===== src/rtl/add_seq_ctrl_if.sv =====
// add_seq_ctrl_if
//
// Purpose: groups the three handshake/bus paths of the multi-byte add
// sequencer into one bundle:
//   - the byte-serial operand input stream
//   - the 8-bit adder core connection
//   - the byte-serial result output stream
//
// Signals:
//   in_valid, in_byte, in_cin   operand stream from upstream
//   in_ready                    sequencer accepts an operand byte
//   op_sub                      subtract select (only when SUBTRACT_EN is defined)
//   add_a, add_b, add_cin       operands driven to the adder core
//   add_sum, add_cout           adder core results (combinational)
//   out_valid, out_byte,
//   out_last, out_carry         result stream to downstream
//   out_ready                   downstream accepts a result byte
//
// Modports:
//   master  sequencer side
//   slave   environment side (upstream, adder core, downstream)
//
// Optional feature macro: SUBTRACT_EN
interface add_seq_ctrl_if;
  logic       in_valid;
  logic       in_ready;
  logic [7:0] in_byte;
  logic       in_cin;
`ifdef SUBTRACT_EN
  logic       op_sub;
`endif
  logic [7:0] add_a;
  logic [7:0] add_b;
  logic       add_cin;
  logic [7:0] add_sum;
  logic       add_cout;
  logic       out_valid;
  logic       out_ready;
  logic [7:0] out_byte;
  logic       out_last;
  logic       out_carry;

  modport master (
`ifdef SUBTRACT_EN
    input  op_sub,
`endif
    input  in_valid, in_byte, in_cin, add_sum, add_cout, out_ready,
    output in_ready, add_a, add_b, add_cin,
    output out_valid, out_byte, out_last, out_carry
  );

  modport slave (
`ifdef SUBTRACT_EN
    output op_sub,
`endif
    output in_valid, in_byte, in_cin, add_sum, add_cout, out_ready,
    input  in_ready, add_a, add_b, add_cin,
    input  out_valid, out_byte, out_last, out_carry
  );
endinterface


===== src/rtl/add_seq_ctrl.sv =====
// add_seq_ctrl
//
// Purpose: multi-byte add sequencer wrapped around an external 8-bit adder
// core.
//   1. Collects two NBYTES-wide operands byte-serially, LSB first:
//      A[0..NBYTES-1], then B[0..NBYTES-1].
//   2. Drives them through the adder one byte per cycle, chaining the carry
//      in a register.
//   3. Streams the result bytes and the final carry out.
//
// Parameters:
//   NBYTES  operand width in bytes (2..16), default 4
//
// Ports:
//   clk   single clock, rising edge
//   rst   synchronous active-high reset
//   bus   add_seq_ctrl_if.master
//         (operand stream, adder core connection, result stream)
//   busy  high while adding or draining results
//
// Optional feature macro: SUBTRACT_EN
//   When defined, op_sub (sampled with A[0]) selects A-B:
//     - the B bytes are inverted;
//     - the first carry is forced to 1.
//   out_carry=1 then means "no borrow".
module add_seq_ctrl #(
  parameter int NBYTES = 4
) (
  input  logic           clk,
  input  logic           rst,
  add_seq_ctrl_if.master bus,
  output logic           busy
);

  localparam int CW = $clog2(2 * NBYTES);
  localparam int IW = $clog2(NBYTES);

  localparam logic [1:0] ST_LOAD  = 2'd0;
  localparam logic [1:0] ST_ADD   = 2'd1;
  localparam logic [1:0] ST_DRAIN = 2'd2;

  localparam logic [CW-1:0] LAST_IN   = CW'(2 * NBYTES - 1);
  localparam logic [CW-1:0] LAST_BYTE = CW'(NBYTES - 1);
  localparam logic [CW-1:0] NB_CW     = CW'(NBYTES);
  localparam logic [CW-1:0] ONE       = CW'(1);

  logic [1:0]    state;
  logic [CW-1:0] cnt;
  logic          carry;
  logic          cin_lat;
  logic          sub_mode;

  logic [7:0] op_a [NBYTES];
  logic [7:0] op_b [NBYTES];
  logic [7:0] res  [NBYTES];

  logic [IW-1:0] byte_idx;
  logic [IW-1:0] load_idx;
  logic          in_fire;
  logic          out_fire;
  logic          last_byte;

  // During LOAD, cnt spans both operands; fold it back to a per-operand index.
  assign byte_idx  = cnt[IW-1:0];
  assign load_idx  = (cnt < NB_CW) ? cnt[IW-1:0] : IW'(cnt - NB_CW);
  assign last_byte = (cnt == LAST_BYTE);
  assign in_fire   = bus.in_valid && bus.in_ready;
  assign out_fire  = bus.out_valid && bus.out_ready;

`ifdef SUBTRACT_EN
  logic sub_lat;
  assign sub_mode = sub_lat;
`else
  assign sub_mode = 1'b0;
`endif

  // All outputs are forced low while rst is asserted, so nothing leaks out
  // of a half-finished operation during the reset cycle itself.
  always_comb begin
    bus.in_ready  = 1'b0;
    bus.add_a     = 8'h00;
    bus.add_b     = 8'h00;
    bus.add_cin   = 1'b0;
    bus.out_valid = 1'b0;
    bus.out_byte  = 8'h00;
    bus.out_last  = 1'b0;
    bus.out_carry = 1'b0;
    busy          = 1'b0;
    if (!rst) begin
      bus.out_carry = carry;
      case (state)
        ST_LOAD: begin
          bus.in_ready = 1'b1;
        end
        ST_ADD: begin
          busy        = 1'b1;
          bus.add_a   = op_a[byte_idx];
          bus.add_b   = sub_mode ? ~op_b[byte_idx] : op_b[byte_idx];
          // The first byte's carry comes from the latched input (or is
          // forced to 1 for two's-complement subtract); later bytes chain.
          bus.add_cin = (cnt == '0) ? (sub_mode | cin_lat) : carry;
        end
        ST_DRAIN: begin
          busy          = 1'b1;
          bus.out_valid = 1'b1;
          bus.out_byte  = res[byte_idx];
          bus.out_last  = last_byte;
        end
        default: begin
          busy = 1'b0;
        end
      endcase
    end
  end

  // Control state, carry chain and result registers.
  always_ff @(posedge clk) begin
    if (rst) begin
      state <= ST_LOAD;
      cnt   <= '0;
      carry <= 1'b0;
      for (int i = 0; i < NBYTES; i++) begin
        res[i] <= 8'h00;
      end
    end else begin
      case (state)
        ST_LOAD: begin
          if (in_fire) begin
            if (cnt == LAST_IN) begin
              state <= ST_ADD;
              cnt   <= '0;
            end else begin
              cnt <= cnt + ONE;
            end
          end
        end
        ST_ADD: begin
          res[byte_idx] <= bus.add_sum;
          carry         <= bus.add_cout;
          if (last_byte) begin
            state <= ST_DRAIN;
            cnt   <= '0;
          end else begin
            cnt <= cnt + ONE;
          end
        end
        ST_DRAIN: begin
          if (out_fire) begin
            if (last_byte) begin
              state <= ST_LOAD;
              cnt   <= '0;
            end else begin
              cnt <= cnt + ONE;
            end
          end
        end
        default: begin
          state <= ST_LOAD;
          cnt   <= '0;
        end
      endcase
    end
  end

  // Operand capture. No reset is needed here: a reset returns to LOAD, and
  // LOAD refills every entry before the next ADD reads any of them.
  always_ff @(posedge clk) begin
    if (in_fire) begin
      if (cnt < NB_CW) begin
        op_a[load_idx] <= bus.in_byte;
      end else begin
        op_b[load_idx] <= bus.in_byte;
      end
      if (cnt == '0) begin
        cin_lat <= bus.in_cin;
`ifdef SUBTRACT_EN
        sub_lat <= bus.op_sub;
`endif
      end
    end
  end

endmodule


===== src/flat_wrapper.sv =====
// flat-port wrapper written by rule: the top's interface ports become plain ports
module add_seq_ctrl_flat 
#(
  parameter int NBYTES = 4
)
  (clk, rst, busy, bus_in_valid, bus_in_byte, bus_in_cin, bus_add_sum, bus_add_cout, bus_out_ready, bus_in_ready, bus_add_a, bus_add_b, bus_add_cin, bus_out_valid, bus_out_byte, bus_out_last, bus_out_carry);
  add_seq_ctrl_if bus_i ();
  input  logic clk;
  input  logic rst;
  output logic busy;
  input wire logic [$bits(bus_i.in_valid)-1:0] bus_in_valid;
  input wire logic [$bits(bus_i.in_byte)-1:0] bus_in_byte;
  input wire logic [$bits(bus_i.in_cin)-1:0] bus_in_cin;
  input wire logic [$bits(bus_i.add_sum)-1:0] bus_add_sum;
  input wire logic [$bits(bus_i.add_cout)-1:0] bus_add_cout;
  input wire logic [$bits(bus_i.out_ready)-1:0] bus_out_ready;
  output wire logic [$bits(bus_i.in_ready)-1:0] bus_in_ready;
  output wire logic [$bits(bus_i.add_a)-1:0] bus_add_a;
  output wire logic [$bits(bus_i.add_b)-1:0] bus_add_b;
  output wire logic [$bits(bus_i.add_cin)-1:0] bus_add_cin;
  output wire logic [$bits(bus_i.out_valid)-1:0] bus_out_valid;
  output wire logic [$bits(bus_i.out_byte)-1:0] bus_out_byte;
  output wire logic [$bits(bus_i.out_last)-1:0] bus_out_last;
  output wire logic [$bits(bus_i.out_carry)-1:0] bus_out_carry;
  assign bus_i.in_valid = bus_in_valid;
  assign bus_i.in_byte = bus_in_byte;
  assign bus_i.in_cin = bus_in_cin;
  assign bus_i.add_sum = bus_add_sum;
  assign bus_i.add_cout = bus_add_cout;
  assign bus_i.out_ready = bus_out_ready;
  assign bus_in_ready = bus_i.in_ready;
  assign bus_add_a = bus_i.add_a;
  assign bus_add_b = bus_i.add_b;
  assign bus_add_cin = bus_i.add_cin;
  assign bus_out_valid = bus_i.out_valid;
  assign bus_out_byte = bus_i.out_byte;
  assign bus_out_last = bus_i.out_last;
  assign bus_out_carry = bus_i.out_carry;
  add_seq_ctrl #(.NBYTES(NBYTES)) u_core (.clk(clk), .rst(rst), .bus(bus_i), .busy(busy));
endmodule

===== config.mk =====
export PLATFORM = asap7
export DESIGN_NAME = add_seq_ctrl_flat
export DESIGN_NICKNAME = d
export VERILOG_FILES = /design/src/rtl/add_seq_ctrl_if.sv /design/src/rtl/add_seq_ctrl.sv /design/src/flat_wrapper.sv
export SDC_FILE = /design/constraint.sdc
export NUM_CORES = 1
export LEC_CHECK = 0
export BUFFER_PORTS_ARGS = -buffer_cell BUFx4_ASAP7_75t_R
export CAP_MARGIN = 20
export CORE_UTILIZATION = 55
export CORNER = BC
export DETAILED_ROUTE_END_ITERATION = 8
export PLACE_DENSITY = 0.76
export SLEW_MARGIN = 20
export SYNTH_ARGS = -nofsm -noshare
export SYNTH_HDL_FRONTEND = slang
export SYNTH_SLANG_ARGS = --single-unit

===== constraint.sdc =====
# times in ps, capacitances in fF
create_clock -name clk -period 200 [get_ports clk]
set_input_delay 40 -clock clk [delete_from_list [all_inputs] [get_ports clk]]
set_output_delay 40 -clock clk [all_outputs]
set_load 5 [all_outputs]

==> results.toml <==
[drt]
dr_wl_m3_um = 779
drtAntennaViolNets = 0
wl_per_cell_um = 2.10
firstDrtPassIters = 4
wirelength_mm = 1.56
maxUsedRoutingLayer = "M5"
drt-initial-drc-count = 136
vias = 5439
m2_length_um = 605
wl_m4_um = 140
drc_errors = 0
viasPerCell = 7.30

[synth]
postSynthCellCount = 583
syn_area_sq_um = 73.8
syn-num-nets = 605
synthFlopType = "DFFHQNx1"
synth_area_per_cell_sq_um = 0.127
yosysWarnings = 1
ys_ff_latch = 105
ys_types = 27
ys_seq_area_share_pct = 41.5
synthArstFlopShare_pct = 0

[sta]
finClkSkew_ps = 2.95
slew_violations = 0
relSlewSlack_pct = 76.4
period_minus_slack_ps = 250
setup_violations = 29
worst_pin_slew_ps = 75.6
fin_crit_sh_pct = 125
tns_ps = -1129
setup_ws_ps = -50.4
grt_setup_unrepaired = "true"
hold_viol_final = 0
fmax_mhz = 3990

[floorplanning]
pin_count = 52
core-area_sq_um = 131
dieArea_sq_um = 184
die_w_um = 13.6
start_util_pct = 56.3
num_rows = 42
die_y_um = 13.6

[global_route]
grt-ovfl-total = 0
grt_pass1_wl_mm = 2.44
grt_pass1_vias = 5009
grt_max_degree = 25
track_usage_pct = 10.5

[placed_design]
numPortBuffers = 51
place_congestion = 0.515
dp_hpwl_um = 939
place_inst = 700

[clocking]
cts_root_buf = "BUFx4"
clkTransAtPathRegs_ps = 21
hold_buffers = 0
clock_latency_ps = 49
cts_num_sinks = 105
cts_max_level = 3
cts_made_buffers = 9
cts_tree = "built"
clk_path_buf_depth = 2

[power_and_ir_drop]
p_sw_share_pct = 26.4
power_density_nw_per_um2 = 21000
netSwitchingPower_w = 0.000494
max-vdd-ir-drop_mv = 8.24
power_frac_seq_pct = 55.0
p_int_w = 0.00138
cellLeakagePower_nw = 71.4
p_clk_share_pct = 22.7
pwr-share-comb_pct = 22.3

[layout]
syn_to_final_growth_pct = 20.9
final_cell_mix = "DFFHQNx1, OA21x2, NAND2x1"
n_antenna_cell = 0
final_common_cell = "DFFHQNx1"
final_cells = 745
final_nets = 680
fill_cells = 660
drive_gt1_share_pct = 43.3

[outcome]
status = "finished, violations left"
violations = "negative setup slack"

[critical_path]
crit_type = "register to output port"
crit_path_end_kind = "output port"
start_kind = "register"
critPathMaxFanout = 8
required_ps = 160
cp.arrival_ps = 210

[worst_hold_path]
hp-class = "primary input to register"

[job]
drv_cap = 0
-- flip-flops by register name, indices dropped and copies added (netlist names), named ones only --
name            cells
u_core.carry        1
u_core.cnt          3
u_core.cin_lat      1
u_core.res         32
u_core.op_b        32
u_core.op_a        32
u_core.state        2
-- cell type report --
cell class | count | area, sq um | share of cell area, %
multi-input combinational | 360 | 36.5 | 40.9
sequential | 105 | 30.7 | 34.4
timing repair buffer | 109 | 14.9 | 16.7
inverter | 73 | 3.22 | 3.61
tap | 84 | 2.45 | 2.75
clock buffer | 12 | 1.39 | 1.55
clock inverter | 2 | 0.146 | 0.163
-- stage by stage --
step	utilization, %	hold slack, ps	area (sq um)	setup slack (ps)	power, W
6_report	68.1	9.34	89.2	-50.4	0.00187
5_1_grt	68.1	6.26	89.2	-56.6	0.00192
3_3_place_gp	61.8	42.9	81.0	1.32	0.00144
2_1_floorplan	-	42.4	74.0	3.48	0.00139
4_1_cts	67.1	8.23	87.9	-47.5	0.00186
3_5_place_dp	61.8	43.4	81.0	-0.762	0.00144
-- final timing paths --
path,depth (start not counted),to,slack (ps),from
worst min-delay path,2,u_core.cin_lat,9,bus_in_cin
worst max-delay path,7,bus_add_b[1],-50,register
worst max register to register,7,u_core.op_b[2][3],3,u_core.state[1]
worst min register to register,2,u_core.res[3][6],44,u_core.res[3][6]
-- power by group through the flow --
stage                     Sequential (W)  Clock (W)  Combinational [W]
after floorplan                  0.00105          0           0.000333
after global placement           0.00106          0           0.000374
after detailed placement         0.00106          0           0.000379
after CTS                        0.00103   0.000426           0.000409
after global routing             0.00103   0.000449           0.000435
final                            0.00103   0.000425           0.000417
-- timing repair --
| item | 4_1_cts | 5_1_grt |
|---|---|---|
| gates cloned | 9 | 4 |
| setup endpoints to repair | 29 | 52 |
| setup buffers | 12 | 7 |
| pin swaps | 16 | 12 |
| hold endpoints to repair | 0 | 0 |
| resized for setup | 90 | 9 |
-- cells by family (layout without fill, tap and decap cells) --
group	count (synthesis)	count (layout)	synth area share (%)
AOI/OAI and AO/OA	209	209	30.2
and+or+nand+nor	150	151	18.5
buffers and inverters	119	196	9.86
DFF	105	105	41.5
-- layer usage --
metal	vias to the layer above	global-route usage, %
M1	2140	-
M4	44	2.22
M3	313	21.2
M6	0	0
M5	0	2.80
M2	2942	24.8
M7	-	0
-- synth_stat cells (all sizes together), types with 3 or more instances --
| master | instances | area [sq um] |
|---|---|---|
| OR5 | 5 | 0.583 |
| AND3 | 30 | 2.62 |
| INV | 73 | 3.22 |
| OA211 | 53 | 6.18 |
| NOR2 | 4 | 0.350 |
| AO21 | 27 | 2.36 |
| OA21 | 92 | 9.39 |
| DFFHQN | 105 | 30.6 |
| NAND2 | 85 | 7.44 |
| BUF | 46 | 4.05 |
| OAI21 | 25 | 2.92 |
| OR3 | 16 | 1.40 |
| AO32 | 9 | 1.05 |
| AND2 | 3 | 0.262 |
-- worst max-delay path: stages (launching register included) --
cell,delay [ps]
DFFHQNx2,47
BUFx6f,16
BUFx6f,14
BUFx16f,16
NAND2x1,6
OA211x2,25
OA21x2,18
BUFx6f,14
No activity file was read; power rests on OpenSTA's default activity.
